File: config.mk
export PLATFORM = ihp-sg13g2
export DESIGN_NAME = seg_scan_capture
export DESIGN_NICKNAME = d
export VERILOG_FILES = /design/src/rtl/seg_pkg.sv /design/src/rtl/seg_pattern_decode.sv /design/src/rtl/seg_scan_capture.sv
export SDC_FILE = /design/constraint.sdc
export NUM_CORES = 1
export LEC_CHECK = 0
export CORE_MARGIN = 25
export CORE_UTILIZATION = 56
export CTS_BUF_LIST = sg13g2_buf_8
export CTS_CLUSTER_SIZE = 5
export DETAILED_ROUTE_END_ITERATION = 7
export DONT_BUFFER_PORTS = 1
export GPL_TIMING_DRIVEN = 1
export PLACE_DENSITY = 0.87
export SYNTH_ARGS = -nofsm -noshare
export SYNTH_HDL_FRONTEND = slang
export SYNTH_HIERARCHICAL = 1
export SYNTH_SLANG_ARGS = --single-unit
File: constraint.sdc
create_clock -name clk -period 1.31 [get_ports clk]
set_clock_uncertainty 0.05 [all_clocks]
set_input_delay 0.0655 -clock clk [delete_from_list [all_inputs] [get_ports clk]]
set_output_delay 0.0655 -clock clk [all_outputs]
set_load 0.01 [all_outputs]
File: src/rtl/seg_pkg.sv
// Shared 7-segment constants and the decoded-digit record used by the
// display drivers and the capture path.
package seg_pkg;

   // Active-low segment patterns, bit6..0 = g..a
   localparam logic [6:0] SEG_ZERO  = 7'h40;
   localparam logic [6:0] SEG_ONE   = 7'h79;
   localparam logic [6:0] SEG_TWO   = 7'h24;
   localparam logic [6:0] SEG_THREE = 7'h30;
   localparam logic [6:0] SEG_FOUR  = 7'h19;
   localparam logic [6:0] SEG_FIVE  = 7'h12;
   localparam logic [6:0] SEG_SIX   = 7'h02;
   localparam logic [6:0] SEG_SEVEN = 7'h78;
   localparam logic [6:0] SEG_EIGHT = 7'h00;
   localparam logic [6:0] SEG_NINE  = 7'h10;
   localparam logic [6:0] SEG_BLANK = 7'h7F;

   // BCD value reported for an unrecognised pattern
   localparam logic [3:0] BCD_ERR = 4'hF;

   // Decoded view of one digit
   typedef struct packed {
      logic       err;
      logic       blank;
      logic [3:0] bcd;
   } seg_dec_t;

endpackage

File: src/rtl/seg_pattern_decode.sv
// Combinational 7-bit segment pattern to BCD decoder with blank/error flags.
module seg_pattern_decode
   import seg_pkg::*;
(
   input  logic [6:0] pattern,
   output seg_dec_t   dec
);

   // Exact 7-bit match against the known glyphs; anything else is an error
   always_comb begin
      dec.err   = 1'b0;
      dec.blank = 1'b0;
      dec.bcd   = 4'd0;
      case (pattern)
         SEG_ZERO:  dec.bcd = 4'd0;
         SEG_ONE:   dec.bcd = 4'd1;
         SEG_TWO:   dec.bcd = 4'd2;
         SEG_THREE: dec.bcd = 4'd3;
         SEG_FOUR:  dec.bcd = 4'd4;
         SEG_FIVE:  dec.bcd = 4'd5;
         SEG_SIX:   dec.bcd = 4'd6;
         SEG_SEVEN: dec.bcd = 4'd7;
         SEG_EIGHT: dec.bcd = 4'd8;
         SEG_NINE:  dec.bcd = 4'd9;
         SEG_BLANK: dec.blank = 1'b1;
         default: begin
            dec.err = 1'b1;
            dec.bcd = BCD_ERR;
         end
      endcase
   end

endmodule

File: src/rtl/seg_scan_capture.sv
// Receive side of a multiplexed 7-segment bus: synchronises the segment and
// strobe lines, waits for a stable pattern, decodes it into a per-digit
// shadow, and commits a coherent frame once every digit has been seen.
module seg_scan_capture
   import seg_pkg::*;
#(
   parameter int DIGITS        = 4,
   parameter int STABLE_CYCLES = 8,
   parameter int CNT_W         = 4
) (
   input  logic                  clk,
   input  logic                  rst_n,
   input  logic [6:0]            seg_in,
   input  logic [DIGITS-1:0]     an_n,
   output logic [4*DIGITS-1:0]   bcd_out,
   output logic [DIGITS-1:0]     blank_out,
   output logic [DIGITS-1:0]     err_out,
   output logic                  frame_valid
);

   localparam int SW = DIGITS + 7;
   localparam logic [CNT_W-1:0] CNT_SAT = CNT_W'(STABLE_CYCLES);
   localparam logic [CNT_W-1:0] CAP_AT  = CNT_W'(STABLE_CYCLES - 2);

   logic [SW-1:0]       sync1;
   logic [SW-1:0]       s;
   logic [SW-1:0]       p;
   logic [CNT_W-1:0]    cnt;
   logic                cap;
   logic [DIGITS-1:0]   strobe;
   logic                strobe_ok;
   logic                cap_ok;
   seg_dec_t            dec;
   logic [DIGITS-1:0]   seen;
   logic [DIGITS-1:0]   seen_base;
   logic [DIGITS-1:0]   seen_next;
   logic                commit_pending;
   logic [4*DIGITS-1:0] shadow_bcd;
   logic [DIGITS-1:0]   shadow_blank;
   logic [DIGITS-1:0]   shadow_err;

   // Two-flop synchroniser plus one delayed copy; idle bus is all ones
   always_ff @(posedge clk or negedge rst_n) begin
      if (!rst_n) begin
         sync1 <= '1;
         s     <= '1;
         p     <= '1;
      end else begin
         sync1 <= {an_n, seg_in};
         s     <= sync1;
         p     <= s;
      end
   end

   // Stability counter: restarts on any change, saturates so it never wraps
   always_ff @(posedge clk or negedge rst_n) begin
      if (!rst_n) begin
         cnt <= '0;
      end else if (s != p) begin
         cnt <= '0;
      end else if (cnt != CNT_SAT) begin
         cnt <= cnt + CNT_W'(1);
      end
   end

   // Single capture strobe per stable window; only one-hot strobes are used
   always_comb begin
      cap       = (s == p) && (cnt == CAP_AT);
      strobe    = ~s[SW-1:7];
      strobe_ok = (strobe != '0) && ((strobe & (strobe - DIGITS'(1))) == '0);
      cap_ok    = cap && strobe_ok;
      // A commit clears the mask; a capture in that same cycle opens the next frame
      seen_base = commit_pending ? '0 : seen;
      seen_next = cap_ok ? (seen_base | strobe) : seen_base;
   end

   seg_pattern_decode u_decode (
      .pattern (s[6:0]),
      .dec     (dec)
   );

   // Seen mask and the one-cycle-delayed commit request
   always_ff @(posedge clk or negedge rst_n) begin
      if (!rst_n) begin
         seen           <= '0;
         commit_pending <= 1'b0;
      end else begin
         seen           <= seen_next;
         commit_pending <= cap_ok && (seen_next == '1);
      end
   end

   // Per-digit shadow registers; recapture simply overwrites
   always_ff @(posedge clk or negedge rst_n) begin
      if (!rst_n) begin
         shadow_bcd   <= '0;
         shadow_blank <= '1;
         shadow_err   <= '0;
      end else if (cap_ok) begin
         for (int i = 0; i < DIGITS; i++) begin
            if (strobe[i]) begin
               shadow_bcd[4*i +: 4] <= dec.bcd;
               shadow_blank[i]      <= dec.blank;
               shadow_err[i]        <= dec.err;
            end
         end
      end
   end

   // Committed outputs change only on a commit, flagged by a one-cycle pulse
   always_ff @(posedge clk or negedge rst_n) begin
      if (!rst_n) begin
         bcd_out     <= '0;
         blank_out   <= '1;
         err_out     <= '0;
         frame_valid <= 1'b0;
      end else begin
         frame_valid <= commit_pending;
         if (commit_pending) begin
            bcd_out   <= shadow_bcd;
            blank_out <= shadow_blank;
            err_out   <= shadow_err;
         end
      end
   end

endmodule
# Word level (Yosys, flattened, before mapping)
# Cells that the tools add are included.
# classes
addsub	2
eq_ne	15
mux	7
bitwise_logic	3
n_reduce_logical	14
# ops
operator	count
4-bit case mux with 10 select lines	1
7-bit equality test, second input constant	4
7-bit by 5-bit equality test with 1-bit output, second input constant	3
4-bit two-way mux	4
7-bit by 6-bit equality test with 1-bit output, second input constant	2
11-bit equality test	1
11-bit != test	1
11-bit OR reduction	1
2-bit AND reduction	4
7-bit by 2-bit equality test with 1-bit output, second input constant	1
7-bit zero test	1
4-bit by 1-bit adder with 4-bit output, second input constant	1
4-bit AND	1
4-bit by 3-bit equality test with 1-bit output, second input constant	1
4-bit equality test, second input constant	1
1-bit logical AND	4
4-bit zero test	1
4-bit != test, second input constant	1
4-bit inverter	1
4-bit bitwise OR	1
4-bit nonzero test	1
4-bit by 1-bit subtractor with 4-bit output, second input constant	1
1-bit two-way mux	2
2-bit nonzero test	1
2-bit OR reduction	1
# word_totals
reg_bits	91
wordCells	63

# Depth between registers and ports, before layout
# Gate-level depths: netlist of the first run.
# logic_depth
ltp_word	9
depth_mapped	6
mapped_depth_nobuf	6

# Cells and area by module
# Netlist of the first run, hierarchy kept.
# by_module_without_submodules
module	instances	cells_per_inst	area_each_um2
seg_scan_capture	1	229	6181.7
seg_pattern_decode	1	40	408.2

# Least setup slack after synthesis of the first run
# No wires, ideal clock.
# synth_timing
kind	register -> register
from	register s[10]
to	register shadow_bcd[10]
t_arrival_ps	1094
required_time_ps	1138
slack_ps	44
stages_incl_launch_ff	7
n_path_buf	1
synth_period_minus_slack_ps	1266
path_cell_list	dfrbpq_1 > xnor2_1 > nand4_1 > nor3_2 > and4_1 > buf_8 > mux2_1
# synth_between
elab_chain_len	7
# synth_rtl
element	line	text
start: declaration	seg_scan_capture.sv:26	logic [SW-1:0] s;
start signal: assignment	seg_scan_capture.sv:50	s <= sync1;
4-bit inverter	seg_scan_capture.sv:69	strobe = ~s[SW-1:7];
4-bit by 1-bit subtractor with 4-bit output	seg_scan_capture.sv:70	strobe_ok = (strobe != '0) && ((strobe & (strobe - DIGITS'(1))) == '0);
4-bit AND	seg_scan_capture.sv:70	
4-bit zero test	seg_scan_capture.sv:70	
1-bit logical AND	seg_scan_capture.sv:70	
1-bit logical AND *	seg_scan_capture.sv:71	cap_ok = cap && strobe_ok;
2-bit AND reduction (no line) *	-	
end signal: indexed assignment	seg_scan_capture.sv:102	shadow_bcd[4*i +: 4] <= dec.bcd;
end: declaration	seg_scan_capture.sv:38	logic [4*DIGITS-1:0] shadow_bcd;
# Every way passes the cells marked *; elsewhere a longest branch is shown, timed or not.
# A chain may end at the register's enable or synchronous reset.

==> results of run 1 <==
[per-stage QoR]
stage                     hold slack, ns  cells  setup slack, ns
after floorplan                   0.0663    269           0.0440
after global placement            0.0669    280           0.0629
after detailed placement          0.0674    280         -0.00268
after CTS                        -0.0804    314         0.000587
after global routing              0.0237    323          -0.0211
final                             0.0118    323           0.0320
[power by group]
group,total (mW),internal (mW),switching [mW]
combinational,0.159,0.0723,0.0864
sequential,3.79,3.78,0.0132
clock,1.60,0.955,0.642
[placed cells by master (no fill, tap or decap), drive strengths merged, types with 7 or more instances in the layout]
cell | netlist | final
dfrbpq | 91 | 91
o21ai | 8 | 8
inv | 24 | 29
nand2 | 8 | 8
mux2 | 44 | 44
and2 | 7 | 7
xnor2 | 14 | 14
and4 | 7 | 7
nor2 | 10 | 10
buf | 8 | 44
nand4 | 10 | 10
nor2b | 11 | 11
dlygate4sd3 | 0 | 13
[flip-flops by register name, summed over array words and instances, names as in the netlist, 4 cells and up]
register	cells
blank_out	4
cnt	4
err_out	4
sync1	11
bcd_out	16
p	11
s	11
shadow_err	4
shadow_bcd	16
seen	4
shadow_blank	4
[layout make-up]
type	instances	area, um2	share of cell area [%]
clock buffers	17	401	5.34
clock inverters	5	27.2	0.362
inverters	24	149	1.98
multi-input cells	146	1900	25.3
flip-flops and latches	91	4470	59.5
repair buffers	40	566	7.53
[logic make-up (layout without fill, tap and decap cells)]
kind of cell,after synthesis,after routing
buffers and inverters,32,86
muxes,44,44
and+or+nand+nor,73,73
xor gates and xnor gates,16,16
AOI/OAI and AO/OA,13,13
DFF,91,91
[repair_timing]
item                       4_1_cts  5_1_grt
setup buffers                    1        5
gates resized for setup          0       24
hold buffers                    11        4
hold endpoints to repair       102       43
pin swaps                        1       13
setup endpoints to repair        3       24
[final timing paths]
check | from | end | depth (start not counted)
max in group asynchronous | rst_n | sync1[6]$_DFF_PN1_ | 3
setup / recovery | s[3]$_DFF_PN1_ | shadow_bcd[11]$_DFFE_PN0P_ | 7
hold reg to reg | sync1[0]$_DFF_PN1_ | s[0]$_DFF_PN1_ | 0
hold / removal | rst_n | seen[0]$_DFF_PN0_ | 1
setup reg to reg | s[3]$_DFF_PN1_ | shadow_bcd[11]$_DFFE_PN0P_ | 7
min in group clk | sync1[0]$_DFF_PN1_ | s[0]$_DFF_PN1_ | 0
[worst register-to-register path, stage by stage, from the launching register on]
cell	delay [ns]
dfrbpq_2	0.19
buf_2	0.09
inv_4	0.04
or4_1	0.24
or3_1	0.19
and4_2	0.11
a21o_1	0.14
mux2_1	0.12
[routing by layer]
metal / wire length [um] / GRT usage (%)
Metal3: 3910 / 7.53
Metal2: 4430 / 12.0
Metal4: 262 / 0.106
Metal5: 0 / 0
==> qor.yml, run 1 <==
final_layout:
  drive_above_1_share_pct: 16.4
  fin_util_pct: 65.7
  n_antenna_cell: 0
  nFillCells: 485
  nNetsFinal: 333
  final_cell_area_um2: 7510
  area_growth_pct: 14.0
critical_path:
  arrival_ns: 1.34
  ff2ff_setup_slack_ns: 0.03
  path_delay_family: "simple AND/OR/NAND/NOR gates"
  crit_type: "reg2reg"
  cp_cell_sequence: "buf_2 -> inv_4 -> or4_1 -> or3_1 -> and4_2 -> a21o_1 -> mux2_1"
  crit_required_ns: 1.37
  slowest_stage: "or4_1"
  cpPeakStageDelay_ns: 0.24
  start_kind: "register"
  cp_max_fo: 6
  critPathCaptureType: "register"
  crit_buf_inv: 2
synth:
  synth_area_per_cell_um2: 24.5
  synth_top_area_share_pct: 67.6
  synth.distinct_cells: 28
  yosysMostFrequentCell: "dfrbpq_1"
  synth-seq-area-share_pct: 67.6
  synth_compound_area_share_pct: 1.93
  synth_fp_nets: 282
  ys_ff_latch: 91
  synthSimpleGateAreaFrac_pct: 10.9
  syn_inst: 269
  synth_flop_cell: "dfrbpq_1"
  synth_top_cells_by_count: "91 x dfrbpq_1, 44 x mux2_1, 24 x inv_1"
  synthXorXnorAreaFrac_pct: 3.52
  synth_top_cell_by_area: "dfrbpq_1"
  ys_warn_count: 4
  synth.cell_area_um2: 6590
  synth_mux_area_share_pct: 12.1
  synth.top_cells.by_area: "dfrbpq_1 68%, mux2_1 12%, xnor2_1 3.1%, inv_1 2.0%, nand4_1 1.7%"
  synth_comb_area_leader: "multiplexers"
route:
  drc: 0
  routed_wl_um: 8590
  antenna_left: 0
  post_drt_via_cell_ratio: 6.16
  drt_iter0_drc: 92
  firstDrtPassIters: 4
  avgRoutedWirePerCell_um: 26.6
  vias: 1989
place:
  gp_congestion: 0.479
  hpwl_um: 5780
  port_buffers: 0
  place_area_um2: 6680
timing:
  drv_fanout: 4
  grt_setup_unrepaired: "yes"
  setup_viol_count_final: 0
  fin_crit_sh_pct: 97.6
  timing.setup.tns_ns: 0
  worst_pin_slew_ns: 0.284
  hold_violations: 0
  layout_min_cycle_time_ns: 1.28
  slew-limit-headroom_pct: 88.7
  fmaxAchievable_mhz: 782
  drv_slew: 0
die:
  n_tap_cell: 0
  rows: 28
  die_h_um: 158
  chipWidth_um: 158
  ios: 38
  die_area_um2: 25100
  start_util_pct: 57.7
  core-area_um2: 11400
global_routing:
  overflow: 0
  track_usage_pct: 4.79
  antenna_found_initial: 0
  grt_pass1_vias: 2065
  grt_pass1_wl_um: 13600
  grt_max_degree: 92
clock_network:
  cts.clk_slew.worst_paths_ns: 0.03
  cts.path.max_buffers: 2
  cts.sinks: 91
  htree_levels: 4
  cts_root_buf: "buf_8"
  cts_tree: "built"
  numCtsBuffers: 17
  insertion_delay_ns: 0.23
pwr:
  leakagePower_nw: 304
  finalPower_mw: 5.55
  power.density_nw_per_um2: 738
  vdd_drop_max_uv: 5730
hold_path:
  hold_class: "in2async"
job:
  maxCapViolCount: 0
status:
  run_status: "finished with violations"
  violations: "fanout limit"
Note: power is estimated with default switching activity, not from simulation.
==> run 2: changes to the inputs <==
--- a/config.mk
+++ b/config.mk
@@ -5,6 +5,7 @@
 export SDC_FILE = /design/constraint.sdc
 export NUM_CORES = 1
 export LEC_CHECK = 0
+export ABC_AREA = 1
 export CORE_MARGIN = 25
 export CORE_UTILIZATION = 56
 export CTS_BUF_LIST = sg13g2_buf_8
==> run 2 against run 1 <==
  * The flow still finishes with violations (fanout limit)
  * Routed wire length is 7.3% higher
  * Utilization about the same
  * Clock power about the same
  * Sequential cell count stayed put
  * Design area is 0.46% lower
  * Register-to-register slack about the same
  * Power about the same
  * Area after synthesis is essentially flat
  * Synthesized cell count up 17%
  * Clock-buffer cell count is the same
  * Global-route usage up 0.27 points
  * Critical endpoint is now shadow_err[0]$_DFFE_PN0P_
  * Largest power group unchanged
==> qor.yml, run 2 <==
synth:
  synth_compound_area_share_pct: 4.41
  synth_top_cells_by_count: "91 x dfrbpq_1, 45 x nand2_1, 39 x inv_1"
  synth_comb_area_leader: "simple AND/OR/NAND/NOR gates"
  synth_fp_nets: 329
  synth_area_per_cell_um2: 20.8
  synth_flop_cell: "dfrbpq_1"
  ys_ff_latch: 91
  synth.cell_area_um2: 6580
  synth.top_cells.by_area: "dfrbpq_1 68%, mux2_1 5.5%, nand2_1 5.0%, inv_1 3.2%, o21ai_1 3.2%"
  synth.distinct_cells: 24
  synth-seq-area-share_pct: 67.7
  ys_warn_count: 4
  synth_top_cell_by_area: "dfrbpq_1"
  synthSimpleGateAreaFrac_pct: 14.5
  synthXorXnorAreaFrac_pct: 2.87
  yosysMostFrequentCell: "dfrbpq_1"
  synth_mux_area_share_pct: 5.51
  synth_top_area_share_pct: 67.7
  syn_inst: 316
final_layout:
  most-common-layout-cells: "87 x dfrbpq_1, 43 x inv_1, 41 x nand2_1, 23 x o21ai_1, 20 x mux2_1"
  nFillCells: 480
  area_growth_pct: 13.6
  multiInputGateArea_um2: 1850
  register_area_um2: 4470
  fin_util_pct: 65.7
  final_common_cell: "dfrbpq_1"
  final_cells: 364
  nNetsFinal: 374
  drive_above_1_share_pct: 20.6
  n_antenna_cell: 0
  reg_top3: "bcd_out: 16 flops, shadow_bcd: 16 flops"
route:
  routed_wl_um: 9220
  drc: 0
  firstDrtPassIters: 4
  vias: 2178
  avgRoutedWirePerCell_um: 25.3
  post_drt_via_cell_ratio: 5.98
  drt_iter0_drc: 160
  antenna_left: 0
critical_path:
  ff2ff_setup_slack_ns: 0.03
  rr_worst_depth: 8
  critPathCaptureType: "register"
  start_kind: "register"
  crit_required_ns: 1.35
  rr_startpoint: "s[7]$_DFF_PN1_"
  crit_type: "reg2reg"
  arrival_ns: 1.33
  cp_max_fo: 6
  r2r-end: "shadow_err[0]$_DFFE_PN0P_"
global_routing:
  grt_pass1_vias: 2178
  overflow: 0
  track_usage_pct: 5.05
  antenna_found_initial: 0
  grt_max_degree: 92
  grt_pass1_wl_um: 14400
pwr:
  leakagePower_nw: 302
  vdd_drop_max_uv: 7880
  p_comb_share_pct: 2.7
  power_switching_mw: 0.749
  pwr-share-seq_pct: 68.4
  power.density_nw_per_um2: 741
  power_switching_share_pct: 13.5
  p_int_mw: 4.79
  p_clk_share_pct: 28.9
place:
  hpwl_um: 6260
  port_buffers: 0
  place_inst: 322
  gp_congestion: 0.473
timing:
  worst_pin_slew_ns: 0.217
  drv_slew: 0
  drv_fanout: 3
  grt_setup_unrepaired: "yes"
  fmaxAchievable_mhz: 780
  slew-limit-headroom_pct: 91.3
  setup_viol_count_final: 0
  hold_ws_ns: 0.142
  fin_crit_sh_pct: 97.9
  hold_violations: 0
  layout_min_cycle_time_ns: 1.28
  timing.setup.tns_ns: 0
die:
  die_area_um2: 25100
  rows: 28
  core-area_um2: 11400
  n_tap_cell: 0
  ios: 38
  start_util_pct: 57.9
  chipWidth_um: 158
  die_h_um: 158
clock_network:
  insertion_delay_ns: 0.23
  cts_root_buf: "buf_8"
  cts.clk_slew.worst_paths_ns: 0.03
  cts_tree: "built"
  cts.path.max_buffers: 2
  numCtsBuffers: 17
  htree_levels: 4
  cts.sinks: 91
hold_path:
  hold_class: "reg2reg"
  hold-path-cell-count: 0
  hold_path_end: "s[4]$_DFF_PN1_"
  min-delay-start: "sync1[4]$_DFF_PN1_"
job:
  maxCapViolCount: 0
status:
  violations: "fanout limit"
  run_status: "finished with violations"
-- run 2: power groups by stage --
stage | clock network, mW | registers, mW | logic, mW
final | 1.60 | 3.79 | 0.150
after detailed placement | 0 | 3.82 | 0.0736
after CTS | 1.64 | 3.79 | 0.0952
after global placement | 0 | 3.82 | 0.0715
after floorplan | 0 | 3.82 | 0.0611
after global routing | 1.74 | 3.79 | 0.166
-- run 2: cells by family (layout without fill, tap and decap cells) --
logic type             after synthesis  in the layout
AND/OR/NAND/NOR                    110            110
buffers and inverters               50             98
AO/OA/AOI/OAI                       32             32
flip-flops                          91             91
XOR/XNOR                            13             13
multiplexers                        20             20
-- run 2: worst max path at each step --
stage / slack, ns / from / end
after floorplan: 0.17 / s[7]$_DFF_PN1_ / shadow_bcd[10]$_DFFE_PN0P_
after CTS: 0.01 / s[8]$_DFF_PN1_ / shadow_bcd[1]$_DFFE_PN0P_
after global placement: 0.005 / s[7]$_DFF_PN1_ / shadow_bcd[8]$_DFFE_PN0P_
after global routing: -0.07 / s[3]$_DFF_PN1_ / shadow_bcd[7]$_DFFE_PN0P_
final: 0.03 / s[7]$_DFF_PN1_ / shadow_err[0]$_DFFE_PN0P_
after detailed placement: -0.008 / s[7]$_DFF_PN1_ / shadow_bcd[10]$_DFFE_PN0P_
-- run 2: final cells by class --
type,count,area share (%)
clock buffer,17,5.36
clock inverter,5,0.364
multi-input combinational,175,24.8
sequential,91,59.7
inverter,43,3.40
timing repair buffer,33,6.38
-- run 2: what timing repair did --
action	CTS	global route
resized for setup	1	24
endpoints found under the hold margin	86	47
endpoints found under the setup margin	12	24
pin swaps	0	7
hold buffers	11	4
setup buffers	0	5
-- run 2: stage by stage --
stage          instance area [um2]  worst slack [ns]  power (mW)
6_report                      7480            0.0272        5.54
4_1_cts                       7230            0.0112        5.52
3_3_place_gp                  6620           0.00499        3.89
5_1_grt                       7480           -0.0683        5.69
2_1_floorplan                 6580             0.173        3.88
3_5_place_dp                  6620          -0.00826        3.90
-- run 2: metal layers --
metal / up-vias / global-route usage [%] / routed length [um]
Metal5: - / 0 / 30
Metal4: 2 / 0 / 180
Metal3: 36 / 7.27 / 3790
Metal2: 978 / 13.7 / 5220
Metal1: 1162 / - / -
-- run 2: critical path: stages, from the launching register on --
cell and delay [ns]:
dfrbpq_2 0.21, xnor2_1 0.10, nand2_1 0.07, nor2_2 0.06, nand2_2 0.06, nor3_2 0.15
nand3_1 0.17, buf_1 0.16, o21ai_1 0.11
==> run 3: changes to the inputs <==
--- a/config.mk
+++ b/config.mk
@@ -6,7 +6,6 @@
 export NUM_CORES = 1
 export LEC_CHECK = 0
 export ABC_AREA = 1
-export CORE_MARGIN = 25
 export CORE_UTILIZATION = 56
 export CTS_BUF_LIST = sg13g2_buf_8
 export CTS_CLUSTER_SIZE = 5
==> run 3 against run 2 <==
  * Register-to-register slack improved by 0.03 ns
  * Sequential power barely moved
  * Power about the same
  * Clock power about the same
  * Combinational power decreased by 5%
  * The flow still finishes with violations (fanout limit)
==> qor.yml, run 3 (same netlist as run 2, synthesis figures left out) <==
die:
  n_tap_cell: 0
  die_h_um: 143
  start_util_pct: 57.6
  core-area_um2: 11400
  rows: 28
  chipWidth_um: 143
  ios: 38
  die_area_um2: 20600
pwr:
  pwr-share-seq_pct: 68.4
  p_int_mw: 4.79
  p_comb_share_pct: 2.6
  leakagePower_nw: 309
  vdd_drop_max_uv: 6700
  finalPower_mw: 5.55
  power_switching_share_pct: 13.7
  power_switching_mw: 0.760
  p_clk_share_pct: 29.1
  power.density_nw_per_um2: 753
final_layout:
  fin_util_pct: 64.4
  nFillCells: 504
  area_growth_pct: 11.8
  final_cells: 359
  final_common_cell: "dfrbpq_1"
  n_antenna_cell: 0
  most-common-layout-cells: "87 x dfrbpq_1, 42 x nand2_1, 39 x inv_1, 23 x o21ai_1, 20 x mux2_1"
  drive_above_1_share_pct: 20.3
  reg_top3: "bcd_out: 16 flops, shadow_bcd: 16 flops"
  nNetsFinal: 369
timing:
  grt_setup_unrepaired: "yes"
  layout_min_cycle_time_ns: 1.25
  fmaxAchievable_mhz: 801
  hold_violations: 0
  drv_fanout: 3
  fin_crit_sh_pct: 95.3
  setup_viol_count_final: 0
  hold_ws_ns: 0.0287
  drv_slew: 0
  slew-limit-headroom_pct: 66.7
  timing.setup.tns_ns: 0
  worst_pin_slew_ns: 0.836
critical_path:
  start_kind: "register"
  cp_cell_sequence: "xnor2_1 -> nand2_1 -> nor2_2 -> nand2_2 -> nor3_2 -> nand3_1 -> buf_2 -> o21ai_1"
  critPathCaptureType: "register"
  crit_type: "reg2reg"
  arrival_ns: 1.29
  cp_max_fo: 6
  slowest_stage: "dfrbpq_1"
  crit_required_ns: 1.35
  cpPeakStageDelay_ns: 0.20
route:
  vias: 2075
  drc: 0
  wl_metal3_um: 3640
  dr_wl_metal4_um: 117
  wl_metal2_um: 4690
  post_drt_via_cell_ratio: 5.78
  antenna_left: 0
  avgRoutedWirePerCell_um: 23.5
  routed.top_layer: "Metal4"
  firstDrtPassIters: 4
  routed_wl_um: 8440
  drt_iter0_drc: 132
global_routing:
  overflow: 0
  grt_max_degree: 92
  antenna_found_initial: 0
  grt_pass1_wl_um: 13400
  track_usage_pct: 6.01
  grt_pass1_vias: 2159
place:
  gp_congestion: 0.474
  place_inst: 323
  hpwl_um: 5670
  port_buffers: 0
job:
  maxCapViolCount: 0
status:
  run_status: "finished with violations"
  violations: "fanout limit"
clock_network:
  numCtsBuffers: 17
  htree_levels: 4
  cts_tree: "built"
  cts.path.max_buffers: 2
  insertion_delay_ns: 0.23
  cts.sinks: 91
  cts.clk_slew.worst_paths_ns: 0.03
  cts_root_buf: "buf_8"
hold_path:
  hold_class: "in2async"
==> run 3: repair_timing <==
action / CTS / global route
hold endpoints to repair: 102 / 33
cloned: 0 / 0
resized for setup: 2 / 22
hold buffers: 11 / 2
setup buffers: 0 / 1
pin swaps: 1 / 6
setup endpoints to repair: 8 / 27
==> run 3: power by group through the flow <==
stage                     clock (mW)  combinational [mW]  sequential, mW
final                           1.61               0.142            3.79
after global routing            1.75               0.157            3.79
after CTS                       1.65              0.0954            3.79
after detailed placement           0              0.0753            3.82
after global placement             0              0.0724            3.82
after floorplan                    0              0.0611            3.82
==> run 3: critical path, delay by kind of cell, from the launching register on <==
family / cells / cell delay [ns]
simple gates: 5 / 0.53
xor+xnor: 1 / 0.09
flops: 1 / 0.20
compound gates: 1 / 0.09
buf+inv: 1 / 0.15
==> run 3: through the flow <==
step | cell area, um2 | setup slack (ns)
2_1_floorplan | 6580 | 0.173
5_1_grt | 7360 | -0.0496
3_5_place_dp | 6620 | -0.00726
4_1_cts | 7240 | 0.00748
3_3_place_gp | 6620 | 0.0311
6_report | 7360 | 0.0611
==> run 3: worst paths after layout <==
kind / from / to / slack, ns / depth (start not counted)
hold reg to reg: sync1[6]$_DFF_PN1_ / s[6]$_DFF_PN1_ / 0.14 / 0
max in group asynchronous: rst_n / s[2]$_DFF_PN1_ / 0.17 / 1
min in group clk: sync1[6]$_DFF_PN1_ / s[6]$_DFF_PN1_ / 0.14 / 0
setup / recovery: s[1]$_DFF_PN1_ / shadow_blank[0]$_DFFE_PN1P_ / 0.06 / 8
setup reg to reg: s[1]$_DFF_PN1_ / shadow_blank[0]$_DFFE_PN1P_ / 0.06 / 8
hold / removal: rst_n / shadow_bcd[8]$_DFFE_PN0P_ / 0.03 / 1
==> run 3: routing by layer <==
layer	global-route usage, %	vias to the layer above
Metal2	15.3	888
Metal4	0.136	0
Metal5	0	-
Metal1	-	1156
Metal3	9.31	31
==> run 3: area by class of cell <==
class                      instances  area, um2  area share (%)
clock inverter                     5       27.2           0.370
inverter                          43        261            3.55
clock buffer                      17        401            5.44
sequential                        91       4470            60.6
timing repair buffer              28        386            5.25
multi-input combinational        175       1820            24.8
